$ cat src/rtl/idct_1d_seq.sv
// idct_1d_seq: sequential 8-point 1-D IDCT/FDCT engine.
//   Accepts one 8-sample vector per valid/ready transfer. Eight MACs run in
//   parallel for eight cycles, consuming one input sample per cycle. The
//   result is then presented under valid/ready.
//   Optional build macro IDCT_SAT_EN: round half up and saturate outputs
//   instead of truncating and wrapping.
// Ports:
//   clk        rising-edge clock
//   rst        asynchronous reset, active high
//   in_valid   input vector valid
//   in_ready   engine idle and able to accept a vector
//   in_mode    0 = IDCT, 1 = FDCT, sampled on accept
//   in_data    x0 in MSBs ... x7 in LSBs, two's complement
//   out_valid  result vector valid
//   out_ready  downstream accepts the result
//   out_data   z0 in MSBs ... z7 in LSBs
module idct_1d_seq #(
   parameter int IN_W   = 12,
   parameter int OUT_W  = 11,
   parameter int COEF_W = 9,
   parameter int ACC_W  = 24,
   parameter int SHIFT  = 9
) (
   input  logic                 clk,
   input  logic                 rst,
   input  logic                 in_valid,
   output logic                 in_ready,
   input  logic                 in_mode,
   input  logic [8*IN_W-1:0]    in_data,
   output logic                 out_valid,
   input  logic                 out_ready,
   output logic [8*OUT_W-1:0]   out_data
);

   localparam int PROD_W = IN_W + COEF_W;

   localparam logic signed [COEF_W-1:0] C1 = COEF_W'(251);
   localparam logic signed [COEF_W-1:0] C2 = COEF_W'(236);
   localparam logic signed [COEF_W-1:0] C3 = COEF_W'(213);
   localparam logic signed [COEF_W-1:0] C4 = COEF_W'(181);
   localparam logic signed [COEF_W-1:0] C5 = COEF_W'(142);
   localparam logic signed [COEF_W-1:0] C6 = COEF_W'(98);
   localparam logic signed [COEF_W-1:0] C7 = COEF_W'(50);

   typedef enum logic [1:0] {StIdle, StMac, StFin, StOut} state_t;

   state_t                     state_q;
   logic [2:0]                 cnt_q;
   logic                       mode_q;
   logic [8*IN_W-1:0]          data_q;
   logic signed [ACC_W-1:0]    acc_q   [8];
   logic signed [ACC_W-1:0]    acc_nxt [8];
   logic signed [PROD_W-1:0]   prod    [8];
   logic signed [COEF_W-1:0]   kcoef   [8];
   logic signed [IN_W-1:0]     x_sel;
   logic [8*OUT_W-1:0]         out_nxt;

   // T(k,n) ~ cos((2n+1)k*pi/16), with the angle folded into 0..16 (mod 32)
   function automatic logic signed [COEF_W-1:0] coef(input logic [2:0] k, input logic [2:0] n);
      logic [4:0] m;
      logic [4:0] f;
      logic signed [COEF_W-1:0] c;
      m = {1'b0, n, 1'b1} * {2'b00, k};  // wraps mod 32 by width
      f = (m > 5'd16) ? (5'd0 - m) : m;
      c = '0;
      if (k == 3'd0) begin
         c = C4;
      end else begin
         case (f)
            5'd1:    c = C1;
            5'd2:    c = C2;
            5'd3:    c = C3;
            5'd4:    c = C4;
            5'd5:    c = C5;
            5'd6:    c = C6;
            5'd7:    c = C7;
            5'd9:    c = -C7;
            5'd10:   c = -C6;
            5'd11:   c = -C5;
            5'd12:   c = -C4;
            5'd13:   c = -C3;
            5'd14:   c = -C2;
            5'd15:   c = -C1;
            default: c = '0;
         endcase
      end
      return c;
   endfunction

   // Current sample x[cnt] from the latched vector
   always_comb begin
      x_sel = '0;
      for (int j = 0; j < 8; j++) begin
         if (cnt_q == 3'(j)) x_sel = data_q[(7-j)*IN_W +: IN_W];
      end
   end

   // Eight parallel MACs; IDCT walks the table transposed
   always_comb begin
      for (int i = 0; i < 8; i++) begin
         kcoef[i]   = mode_q ? coef(3'(i), cnt_q) : coef(cnt_q, 3'(i));
         prod[i]    = x_sel * kcoef[i];
         acc_nxt[i] = acc_q[i] + {{(ACC_W-PROD_W){prod[i][PROD_W-1]}}, prod[i]};
      end
   end

`ifdef IDCT_SAT_EN
   localparam logic signed [ACC_W:0] RndBias = (ACC_W+1)'(2**(SHIFT-1));
   localparam logic signed [ACC_W:0] SatMax  = (ACC_W+1)'(2**(OUT_W-1) - 1);
   localparam logic signed [ACC_W:0] SatMin  = (ACC_W+1)'(-(2**(OUT_W-1)));

   logic signed [ACC_W:0] rnd [8];
   logic signed [ACC_W:0] shf [8];

   // One extra bit keeps the rounding add from wrapping
   always_comb begin
      out_nxt = '0;
      for (int i = 0; i < 8; i++) begin
         rnd[i] = {acc_q[i][ACC_W-1], acc_q[i]} + RndBias;
         shf[i] = rnd[i] >>> SHIFT;
         if (shf[i] > SatMax) begin
            out_nxt[(7-i)*OUT_W +: OUT_W] = SatMax[OUT_W-1:0];
         end else if (shf[i] < SatMin) begin
            out_nxt[(7-i)*OUT_W +: OUT_W] = SatMin[OUT_W-1:0];
         end else begin
            out_nxt[(7-i)*OUT_W +: OUT_W] = shf[i][OUT_W-1:0];
         end
      end
   end
`else
   // Plain bit-slice: floor division by 2^SHIFT, wraps on overflow
   always_comb begin
      out_nxt = '0;
      for (int i = 0; i < 8; i++) begin
         out_nxt[(7-i)*OUT_W +: OUT_W] = acc_q[i][SHIFT+OUT_W-1:SHIFT];
      end
   end
`endif

   always_ff @(posedge clk or posedge rst) begin
      if (rst) begin
         state_q   <= StIdle;
         cnt_q     <= 3'd0;
         mode_q    <= 1'b0;
         data_q    <= '0;
         in_ready  <= 1'b1;
         out_valid <= 1'b0;
         out_data  <= '0;
         for (int i = 0; i < 8; i++) acc_q[i] <= '0;
      end else begin
         unique case (state_q)
            StIdle: begin
               if (in_valid) begin
                  data_q   <= in_data;
                  mode_q   <= in_mode;
                  cnt_q    <= 3'd0;
                  in_ready <= 1'b0;
                  for (int i = 0; i < 8; i++) acc_q[i] <= '0;
                  state_q  <= StMac;
               end
            end
            StMac: begin
               for (int i = 0; i < 8; i++) acc_q[i] <= acc_nxt[i];
               cnt_q <= cnt_q + 3'd1;  // wraps back to 0 after the last sample
               if (cnt_q == 3'd7) state_q <= StFin;
            end
            StFin: begin
               out_data  <= out_nxt;
               out_valid <= 1'b1;
               state_q   <= StOut;
            end
            StOut: begin
               if (out_ready) begin
                  out_valid <= 1'b0;
                  in_ready  <= 1'b1;
                  state_q   <= StIdle;
               end
            end
            default: state_q <= StIdle;
         endcase
      end
   end

endmodule

$ cat config.mk
export PLATFORM = asap7
export DESIGN_NAME = idct_1d_seq
export DESIGN_NICKNAME = d
export VERILOG_FILES = /design/src/rtl/idct_1d_seq.sv
export SDC_FILE = /design/constraint.sdc
export NUM_CORES = 2
export LEC_CHECK = 0
export BUFFER_PORTS_ARGS = -buffer_cell BUFx2_ASAP7_75t_R
export CELL_PAD_IN_SITES_DETAIL_PLACEMENT = 0
export CELL_PAD_IN_SITES_GLOBAL_PLACEMENT = 1
export CORE_ASPECT_RATIO = 1.2
export CORE_MARGIN = 1
export CORE_UTILIZATION = 45
export CORNER = BC
export DETAILED_ROUTE_END_ITERATION = 16
export GPL_TIMING_DRIVEN = 0
export MAX_ROUTING_LAYER = M5
export PLACE_DENSITY_LB_ADDON = 0.2
export SETUP_SLACK_MARGIN = 5.0
export SLEW_MARGIN = 20
export SYNTH_ARGS = -nofsm -noshare
export SYNTH_HDL_FRONTEND = slang
export SYNTH_SLANG_ARGS = --single-unit
$ cat constraint.sdc
# times in ps, capacitances in fF
create_clock -name clk -period 1115 [get_ports clk]
set_input_delay 223 -clock clk [delete_from_list [all_inputs] [get_ports clk]]
set_output_delay 223 -clock clk [all_outputs]
set_load 5 [all_outputs]
$ cat asap7_excerpts/config.mk
# Some lines of asap7/config.mk
# The design's config.mk overrides what is set with ?=.
export DONT_USE_CELLS          = *x1p*_ASAP7* *xp*_ASAP7*
export DONT_USE_CELLS          += SDF* ICG*
export PLACE_DENSITY ?= 0.60
export MIN_ROUTING_LAYER       ?= M2
export MIN_CLK_ROUTING_LAYER   ?= M4
export MAX_ROUTING_LAYER       ?= M7
$ cat asap7_excerpts/tech.lef
# Some lines of asap7/lef/asap7_tech_1x_201209.lef
LAYER M1
  TYPE ROUTING ;
  DIRECTION VERTICAL ;
  PITCH 0.036 ;
  WIDTH 0.018 ;
END M1
LAYER M2
  TYPE ROUTING ;
  DIRECTION HORIZONTAL ;
  WIDTH 0.018 ;
  PITCH 0.045 0.036 ;
END M2
LAYER M3
  TYPE ROUTING ;
  DIRECTION VERTICAL ;
  PITCH 0.036 ;
  WIDTH 0.018 ;
END M3
LAYER M4
  TYPE ROUTING ;
  DIRECTION HORIZONTAL ;
  PITCH 0.048 ;
  WIDTH 0.024 ;
END M4
LAYER M5
  TYPE ROUTING ;
  DIRECTION VERTICAL ;
  PITCH 0.048 ;
  WIDTH 0.024 ;
END M5
LAYER M6
  TYPE ROUTING ;
  DIRECTION HORIZONTAL ;
  PITCH 0.064 ;
  WIDTH 0.032 ;
END M6
LAYER M7
  TYPE ROUTING ;
  DIRECTION VERTICAL ;
  PITCH 0.064 ;
  WIDTH 0.032 ;
  TYPE ROUTING ;
  DIRECTION VERTICAL ;
END M7
# Some lines of asap7/lef/asap7sc7p5t_28_R_1x_220121a.lef
SITE asap7sc7p5t
  CLASS CORE ;
  SIZE 0.054 BY 0.270 ;
END asap7sc7p5t
$ cat asap7_excerpts/setRC.tcl
# Some lines of asap7/setRC.tcl
# kohm/um and fF/um, for estimates until the routed wires are extracted.
set_layer_rc -layer M2 -resistance 4.62311E-02 -capacitance 1.84542E-01
set_layer_rc -layer M3 -resistance 3.63251E-02 -capacitance 1.53955E-01
set_layer_rc -layer M4 -resistance 2.03083E-02 -capacitance 1.89434E-01
set_layer_rc -layer M5 -resistance 1.93005E-02 -capacitance 1.71593E-01
set_layer_rc -layer M6 -resistance 1.18619E-02 -capacitance 1.76146E-01
set_layer_rc -layer M7 -resistance 1.25311E-02 -capacitance 1.47030E-01
set_wire_rc -signal -resistance 3.23151E-02 -capacitance 1.73323E-01
set_wire_rc -clock -resistance 5.13971E-02 -capacitance 1.44549E-01
$ cat asap7_excerpts/cells.lib
/* Parts of the Liberty data used for synthesis and timing (excerpt, values as in the source).
   Cells: for some kinds of gate, the type with the most total area after synthesis. It also covers
   part of the worst setup path after synthesis. Delay tables are given for some arcs of that path.
   Where several tables fit an arc's edges, the slowest sets its delay; tables that set no delay on
   this path are left out. All files have the units and conditions of the first. Everything else is
   left out. */
/* asap7/lib/NLDM/asap7sc7p5t_INVBUF_RVT_FF_nldm_220122.lib.gz */
library (asap7sc7p5t_INVBUF_RVT_FF_nldm_211120) {
  delay_model : table_lookup;
  capacitive_load_unit (1,ff);
  leakage_power_unit : "1pW";
  time_unit : "1ps";
  voltage_unit : "1V";
  nom_temperature : 0;
  nom_voltage : 0.77;
  operating_conditions (PVT_0P77V_0C) {
    process : 1;
    temperature : 0;
    voltage : 0.77;
  }
  cell (INVx1_ASAP7_75t_R) {
    area : 0.04374;
    leakage_power () {
      value : 32.6162;
    }
    pin (Y) {
      direction : output;
      function : "!A";
      max_capacitance : 46.08;
    }
    pin (A) {
      direction : input;
      capacitance : 0.683716;
    }
  }
}
/* asap7/lib/NLDM/asap7sc7p5t_OA_RVT_FF_nldm_211120.lib.gz */
library (asap7sc7p5t_OA_RVT_FF_nldm_211120) {
  lu_table_template (delay_template_7x7_x1) {
    variable_1 : input_net_transition;
    variable_2 : total_output_net_capacitance;
  }
  cell (OA22x2_ASAP7_75t_R) {
    area : 0.1458;
    pin (Y) {
      direction : output;
      function : "(A1 * B1) + (A1 * B2) + (A2 * B1) + (A2 * B2)";
      max_capacitance : 92.16;
      timing () {
        related_pin : "B1";
        timing_sense : positive_unate;
        timing_type : combinational;
        when : "(A1 * A2 * !B2)";
        cell_fall (delay_template_7x7_x1) {
          index_1 ("5, 10, 20, 40, 80, 160, 320");
          index_2 ("1.44, 2.88, 5.76, 11.52, 23.04, 46.08, 92.16");
          values ( \
            "18.8804, 21.3939, 25.5482, 32.7904, 46.4144, 73.1967, 126.572", \
            "20.0223, 22.5386, 26.6969, 33.966, 47.592, 74.3747, 127.757", \
            "22.3769, 24.8718, 28.9716, 36.2842, 49.9184, 76.6765, 129.967", \
            "26.3555, 28.9164, 33.1146, 40.4183, 54.0448, 80.8338, 134.186", \
            "32.3493, 35.0336, 39.3669, 46.7857, 60.4841, 87.2826, 140.656", \
            "41.324, 44.2282, 48.7826, 56.3428, 70.1636, 97.0043, 150.449", \
            "54.9856, 58.2152, 63.1292, 71.1105, 85.1567, 112.071, 165.449" \
          );
        }
      }
    }
    pin (A1) {
      direction : input;
      capacitance : 0.610814;
    }
    pin (A2) {
      direction : input;
      capacitance : 0.649591;
    }
    pin (B1) {
      direction : input;
      capacitance : 0.563203;
    }
    pin (B2) {
      direction : input;
      capacitance : 0.618206;
    }
  }
}
/* asap7/lib/NLDM/asap7sc7p5t_SIMPLE_RVT_FF_nldm_211120.lib.gz */
library (asap7sc7p5t_SIMPLE_RVT_FF_nldm_250407) {
  lu_table_template (delay_template_7x7) {
    variable_1 : input_net_transition;
    variable_2 : total_output_net_capacitance;
  }
  cell (FAx1_ASAP7_75t_R) {
    area : 0.20412;
    cell_leakage_power : 145.43;
    leakage_power () {
      value : 145.43;
    }
    pin (CON) {
      direction : output;
      function : "(!A * !B) + (!A * !CI) + (!B * !CI)";
      max_capacitance : 46.08;
    }
    pin (SN) {
      direction : output;
      function : "(A * B * !CI) + (A * !B * CI) + (!A * B * CI) + (!A * !B * !CI)";
      max_capacitance : 46.08;
    }
    pin (A) {
      direction : input;
      capacitance : 2.04328;
    }
    pin (B) {
      direction : input;
      capacitance : 2.24198;
    }
    pin (CI) {
      direction : input;
      capacitance : 1.65129;
    }
  }
  cell (XNOR2x2_ASAP7_75t_R) {
    area : 0.16038;
    cell_leakage_power : 154.365;
    leakage_power () {
      value : 154.365;
    }
    pin (Y) {
      direction : output;
      function : "(A * B) + (!A * !B)";
      max_capacitance : 92.16;
      timing () {
        related_pin : "A";
        timing_sense : non_unate;
        timing_type : combinational;
        cell_rise (delay_template_7x7) {
          index_1 ("5, 10, 20, 40, 80, 160, 320");
          index_2 ("1.44, 2.88, 5.76, 11.52, 23.04, 46.08, 92.16");
          values ( \
            "20.7353, 23.0027, 27.0735, 34.8093, 50.057, 80.4482, 141.163", \
            "21.8907, 24.1635, 28.2302, 35.9698, 51.2082, 81.6053, 142.325", \
            "23.9129, 26.1828, 30.26, 37.9975, 53.2424, 83.6396, 144.36", \
            "26.8231, 29.0927, 33.1683, 40.911, 56.1569, 86.5518, 147.274", \
            "31.0096, 33.2846, 37.3655, 45.1078, 60.3724, 90.7595, 151.457", \
            "37.1066, 39.3993, 43.4907, 51.2607, 66.5124, 96.9251, 157.647", \
            "45.9423, 48.2674, 52.3752, 60.1464, 75.4276, 105.762, 166.506" \
          );
        }
      }
    }
    pin (A) {
      direction : input;
      capacitance : 1.08224;
    }
    pin (B) {
      direction : input;
      capacitance : 1.01434;
    }
  }
}
/* asap7/lib/NLDM/asap7sc7p5t_SEQ_RVT_FF_nldm_220123.lib */
library (asap7sc7p5t_SEQ_RVT_FF_nldm_220123) {
  lu_table_template (delay_template_7x7) {
    variable_1 : input_net_transition;
    variable_2 : total_output_net_capacitance;
  }
  cell (DFFASRHQNx1_ASAP7_75t_R) {
    area : 0.37908;
    leakage_power () {
      value : 190.671;
    }
    pin (QN) {
      direction : output;
      function : "IQN";
      max_capacitance : 46.08;
      timing () {
        related_pin : "CLK";
        timing_sense : non_unate;
        timing_type : rising_edge;
        cell_fall (delay_template_7x7) {
          index_1 ("5, 10, 20, 40, 80, 160, 320");
          index_2 ("0.72, 1.44, 2.88, 5.76, 11.52, 23.04, 46.08");
          values ( \
            "36.5224, 40.4407, 46.7566, 56.3899, 71.9257, 99.6584, 153.253", \
            "38.0546, 41.9779, 48.2945, 57.9249, 73.4601, 101.169, 154.744", \
            "40.8568, 44.7739, 51.0991, 60.73, 76.2625, 103.966, 157.508", \
            "45.0069, 48.9207, 55.2367, 64.8754, 80.4174, 108.155, 161.747", \
            "50.5199, 54.4289, 60.7485, 70.3828, 85.9414, 113.695, 167.257", \
            "57.7569, 61.6462, 67.9493, 77.5765, 93.1119, 120.851, 174.49", \
            "66.8251, 70.6945, 76.9778, 86.5942, 102.135, 129.85, 183.41" \
          );
        }
      }
    }
    pin (CLK) {
      direction : input;
      capacitance : 0.503152;
    }
    pin (D) {
      direction : input;
      capacitance : 0.623429;
    }
    pin (RESETN) {
      direction : input;
      capacitance : 0.802909;
    }
    pin (SETN) {
      direction : input;
      capacitance : 1.16446;
    }
    ff (IQN,IQNN) {
      clear : "!SETN";
      clocked_on : "CLK";
      next_state : "!D";
      preset : "!RESETN";
    }
  }
}
### The excerpt's cells in the synthesized netlist

Instances and area
* DFFASRHQNx1: number 352, area 133.436 um2
* FAx1: number 652, area 133.086 um2
* XNOR2x2: number 513, area 82.275 um2
* INVx1: number 1170, area 51.176 um2
* OA22x2: number 25, area 3.645 um2
* types not in the excerpt (50): number 3890, area 386.574 um2
* all cells: number 6602, area 790.192 um2

### Worst setup path after synthesis, arc by arc

No wires, ideal clock.

* kind: register to register
* clock arrival at the launching flip-flop: 0.0 ps

Arc by arc
* DFFASRHQNx1: timing arc CLK to QN, edges rise to fall, slew at the input 0.0 ps, load 10.77 fF, arc delay 68.4 ps
* BUFx4f: timing arc A to Y, edges fall to fall, slew at the input 63.4 ps, load 8.97 fF, arc delay 30.5 ps
* BUFx3: timing arc A to Y, edges fall to fall, slew at the input 16.2 ps, load 7.93 fF, arc delay 21.8 ps
* BUFx2: timing arc A to Y, edges fall to fall, slew at the input 16.4 ps, load 7.67 fF, arc delay 25.3 ps
* NAND2x1: timing arc A to Y, edges fall to rise, slew at the input 22.0 ps, load 4.19 fF, arc delay 22.9 ps
* OA22x2: timing arc A2 to Y, edges rise to rise, slew at the input 31.9 ps, load 0.63 fF, arc delay 21.4 ps
* AO21x1: timing arc A2 to Y, edges rise to rise, slew at the input 6.8 ps, load 2.32 fF, arc delay 17.6 ps
* AOI22x1: timing arc B2 to Y, edges rise to fall, slew at the input 17.1 ps, load 5.44 fF, arc delay 20.7 ps
* BUFx2: timing arc A to Y, edges fall to fall, slew at the input 34.1 ps, load 7.83 fF, arc delay 30.2 ps
* BUFx2: timing arc A to Y, edges fall to fall, slew at the input 22.9 ps, load 7.87 fF, arc delay 27.4 ps
* BUFx2: timing arc A to Y, edges fall to fall, slew at the input 22.6 ps, load 8.15 fF, arc delay 27.7 ps
* BUFx2: timing arc A to Y, edges fall to fall, slew at the input 23.2 ps, load 8.42 fF, arc delay 28.2 ps
* [... 19 more ...]
* OA21x2: timing arc A2 to Y, edges fall to fall, slew at the input 6.3 ps, load 0.56 fF, arc delay 15.8 ps
* OA22x2: timing arc B1 to Y, edges fall to fall, slew at the input 6.8 ps, load 1.65 fF, arc delay 19.7 ps
* FAx1: timing arc CI to CON, edges fall to rise, slew at the input 9.7 ps, load 1.01 fF, arc delay 16.4 ps
* XNOR2x2: timing arc B to Y, edges rise to fall, slew at the input 28.6 ps, load 1.08 fF, arc delay 28.2 ps
* XNOR2x2: timing arc A to Y, edges fall to rise, slew at the input 8.0 ps, load 1.01 fF, arc delay 20.8 ps
* XNOR2x2: timing arc B to Y, edges rise to fall, slew at the input 7.7 ps, load 1.08 fF, arc delay 24.6 ps
* XNOR2x2: timing arc A to Y, edges fall to rise, slew at the input 7.7 ps, load 1.01 fF, arc delay 20.7 ps
* XNOR2x2: timing arc B to Y, edges rise to fall, slew at the input 7.7 ps, load 1.76 fF, arc delay 25.8 ps
* INVx1: timing arc A to Y, edges fall to rise, slew at the input 9.4 ps, load 1.70 fF, arc delay 9.3 ps
* OA211x2: timing arc C to Y, edges rise to rise, slew at the input 12.6 ps, load 0.64 fF, arc delay 19.7 ps
* OA21x2: timing arc B to Y, edges rise to rise, slew at the input 8.1 ps, load 0.60 fF, arc delay 15.3 ps
* OR3x1: timing arc B to Y, edges rise to rise, slew at the input 6.4 ps, load 0.62 fF, arc delay 10.6 ps

* arrival time: 1011.2 ps
* required time: 1100.3 ps
* setup slack: 89.1 ps

==> summary.txt <==
Routing
  • Drt wl/cell: 3.269 um
  • Post-route ant nets: 0
  • Total Routed Length: 24960 um
  • Vias: 61.28k
  • DR DRC count: 0
  • TritonRoute pass-1 iters: 4
  • Initial DRC count: 1345
  • Vias/cell: 8.028

Synth
  • Cell area after synthesis: 790.2 um2
  • Synth Area per Inst: 0.1197 um2
  • Synth unique cells: 55
  • Dominant cells by area after synthesis: DFFASRHQNx1 17%, FAx1 17%, XNOR2x2 10%
  • Dominant synthesized flop cell: DFFASRHQNx1
  • Synth async-reset ratio: 100.0%
  • Yosys top cell by area: DFFASRHQNx1
  • Cells after Synth: 6602
  • Top cell type's share of synthesized area: 16.89%
  • Syn. warnings: 1
  • Sequential-to-total area share from yosys stat: 16.89%
  • FF+latch count, synth: 352

Die
  • Initial Utilization: 45.36%
  • Chip width: 40.25 um
  • FP Rows: 169
  • Die Area: 1928 um2
  • Die height: 47.90 um
  • I/O Pins: 191
  • Core Footprint: 1742 um2

Clock tree
  • Num Clock Sinks: 352
  • CTS tree: done
  • Clock Latency Late Sink: 81 ps
  • Htree depth: 1
  • Root buf cell: BUFx16f
  • Clock tree buffer depth: 3
  • CTS buffer count: 23
  • Clock-pin slew on the worst setup and hold paths: 20 ps

Job
  • Max-cap viol count: 0

Worst setup path
  • Data required, critical path: 1180 ps
  • Worst r2r src: cnt_q[0]
  • CP max stage cell: FAx1
  • Max incr delay on CP: 71 ps
  • CP delay by family, top: adder cells
  • Buf/Inv on CP: 10
  • Crit end category: flip-flop
  • Worst Setup Start Kind: flip-flop
  • Worst-path maximum fanout: 10
  • CP arrival: 1169 ps
  • Critical Path Source: cnt_q[0]
  • Critical path class: reg2reg

Placed design
  • Detailed Place HPWL: 19610 um
  • Port-buffer cells: 190
  • Gpl congestion: 0.7966

Layout
  • Diodes inserted: 0
  • Area Overhead vs Synth: 7.312%
  • Final Core Density: 48.68%
  • Nets: 7952
  • Most common cell after layout, fill and taps aside: INVx1
  • Most frequent cells in the layout: 1168 x INVx1, 652 x FAx1, 513 x XNOR2x2
  • Fraction of layout cells with a size suffix above 1: 37.12%

Timing
  • Crit path time final: 1104 ps
  • FMAX: 905.8 MHz
  • Slew @ Worst Pin: 209.5 ps
  • Final Max Tran Viols: 0
  • Clock skew: 15.82 ps
  • RSZ-0062 raised after global routing: true
  • Fin crit share: 99.01%
  • Worst hold slack: 39.23 ps
  • Max_slew headroom: 34.52%
  • Finish-stage setup viols: 0
  • Final hold violations: 0

GRT
  • First-pass GRT wire length: 35350 um
  • Largest net degree at the start of global routing: 74
  • Vias in the first global route: 53.70k
  • GRT Util Overall: 19.84%
  • Overflow after GRT: 0

Min path
  • HP Start: acc_q[34]
  • Hold Path Class: reg2reg

Outcome
  • Status: complete, no violations
[Yosys cell counts (8+ instances only)]
library cell,count
XOR2x2,156
AOI211x1,13
AOI22x1,11
OR3x1,230
OR5x1,15
AO32x1,59
INVx1,1170
FAx1,652
OR2x2,239
AO21x1,359
OA22x2,25
OA21x2,354
NAND2x1,417
AOI21x1,44
AND3x1,180
OAI22x1,46
XNOR2x2,513
OR4x1,26
AO31x2,11
AND2x2,452
OA211x2,78
MAJx2,193
AO221x1,35
AND4x1,29
BUFx2,324
NOR2x1,383
OA31x2,12
BUFx3,9
NAND3x1,8
OA222x2,12
NOR3x1,9
AO211x2,8
DFFASRHQNx1,352
OAI21x1,121
AND5x1,8
[flip-flops by register name, indices dropped and copies added (netlist names)]
signal and flops:
out_data 88, state_q 2, mode_q 1, out_valid 1
data_q 96, in_ready 1, cnt_q 3, acc_q 160
[cell type report]
| type | instances | area, um2 |
|---|---|---|
| plain buffers | 341 | 25.85 |
| repair buffers | 223 | 17.90 |
| tie cells | 352 | 15.40 |
| multi-input cells | 4734 | 579.9 |
| fillers | 9757 | 894.1 |
| inverters | 1172 | 51.38 |
| clock buffers | 27 | 10.37 |
| well taps | 423 | 12.33 |
| flip-flops and latches | 352 | 133.4 |
| clock inverters | 10 | 1.414 |
[routing by layer]
metal / up-vias / global-route usage, % / wire length, um
M7: - / - / 0
M5: 0 / 3.142 / 853
M6: 0 / - / 0
M3: 4355 / 31.69 / 12400
M1: 20330 / - / -
M4: 507 / 4.262 / 2903
M2: 36100 / 35.20 / 8803
[per-stage QoR]
stage | setup TNS, ps | cells | setup WS [ps] | cell area [um2]
global placement | -649.0 | 7566 | -135.0 | 831.7
floorplan | 0 | 6953 | 89.12 | 805.6
detailed placement | -718.0 | 7571 | -126.5 | 833.4
global route | 0 | 7634 | 0.1640 | 848.0
CTS | 0 | 7623 | 5.044 | 846.8
finish | 0 | 7634 | 10.99 | 848.0
[cell families (layout without fill, tap and decap cells)]
kind of cell    Yosys count  after routing  share of synthesized area [%]
xor+xnor                674            674                          13.69
flops                   352            352                          16.89
buf+inv                1515           1773                          9.737
compound gates         1211           1211                          17.07
fa+ha+maj               845            845                          20.05
simple gates           2004           2004                          22.57
other cells               1            352                       0.005535
[worst register-to-register path, delay by kind of cell, from the launching register on]
family / cells / stage delay, ps
AO/OA/AOI/OAI: 12 / 275
XOR/XNOR: 1 / 22
adder cells (fa/ha/maj): 9 / 352
buffers and inverters: 10 / 259
flip-flops: 1 / 52
AND/OR/NAND/NOR: 6 / 135
[what timing repair did]
item / 4_1_cts / 5_1_grt
gates resized for setup: 14 / 12
setup endpoints to repair: 28 / 21
pin swaps: 9 / 12
hold buffers: 0 / 0
setup buffers: 15 / 13
[worst paths after layout]
| path | end | slack (ps) | cells past startpoint |
|---|---|---|---|
| setup / recovery | acc_q[90] | 11 | 38 |
| hold / removal | acc_q[34] | 39 | 1 |
| setup reg to reg | acc_q[90] | 11 | 38 |
| hold reg to reg | acc_q[34] | 39 | 1 |
| max in group asynchronous | data_q[61] | 749 | 5 |
| min in group asynchronous | acc_q[61] | 154 | 2 |
Power is not shown: default switching activity piles up to over one toggle a cycle in this logic, so the estimate is an artifact.
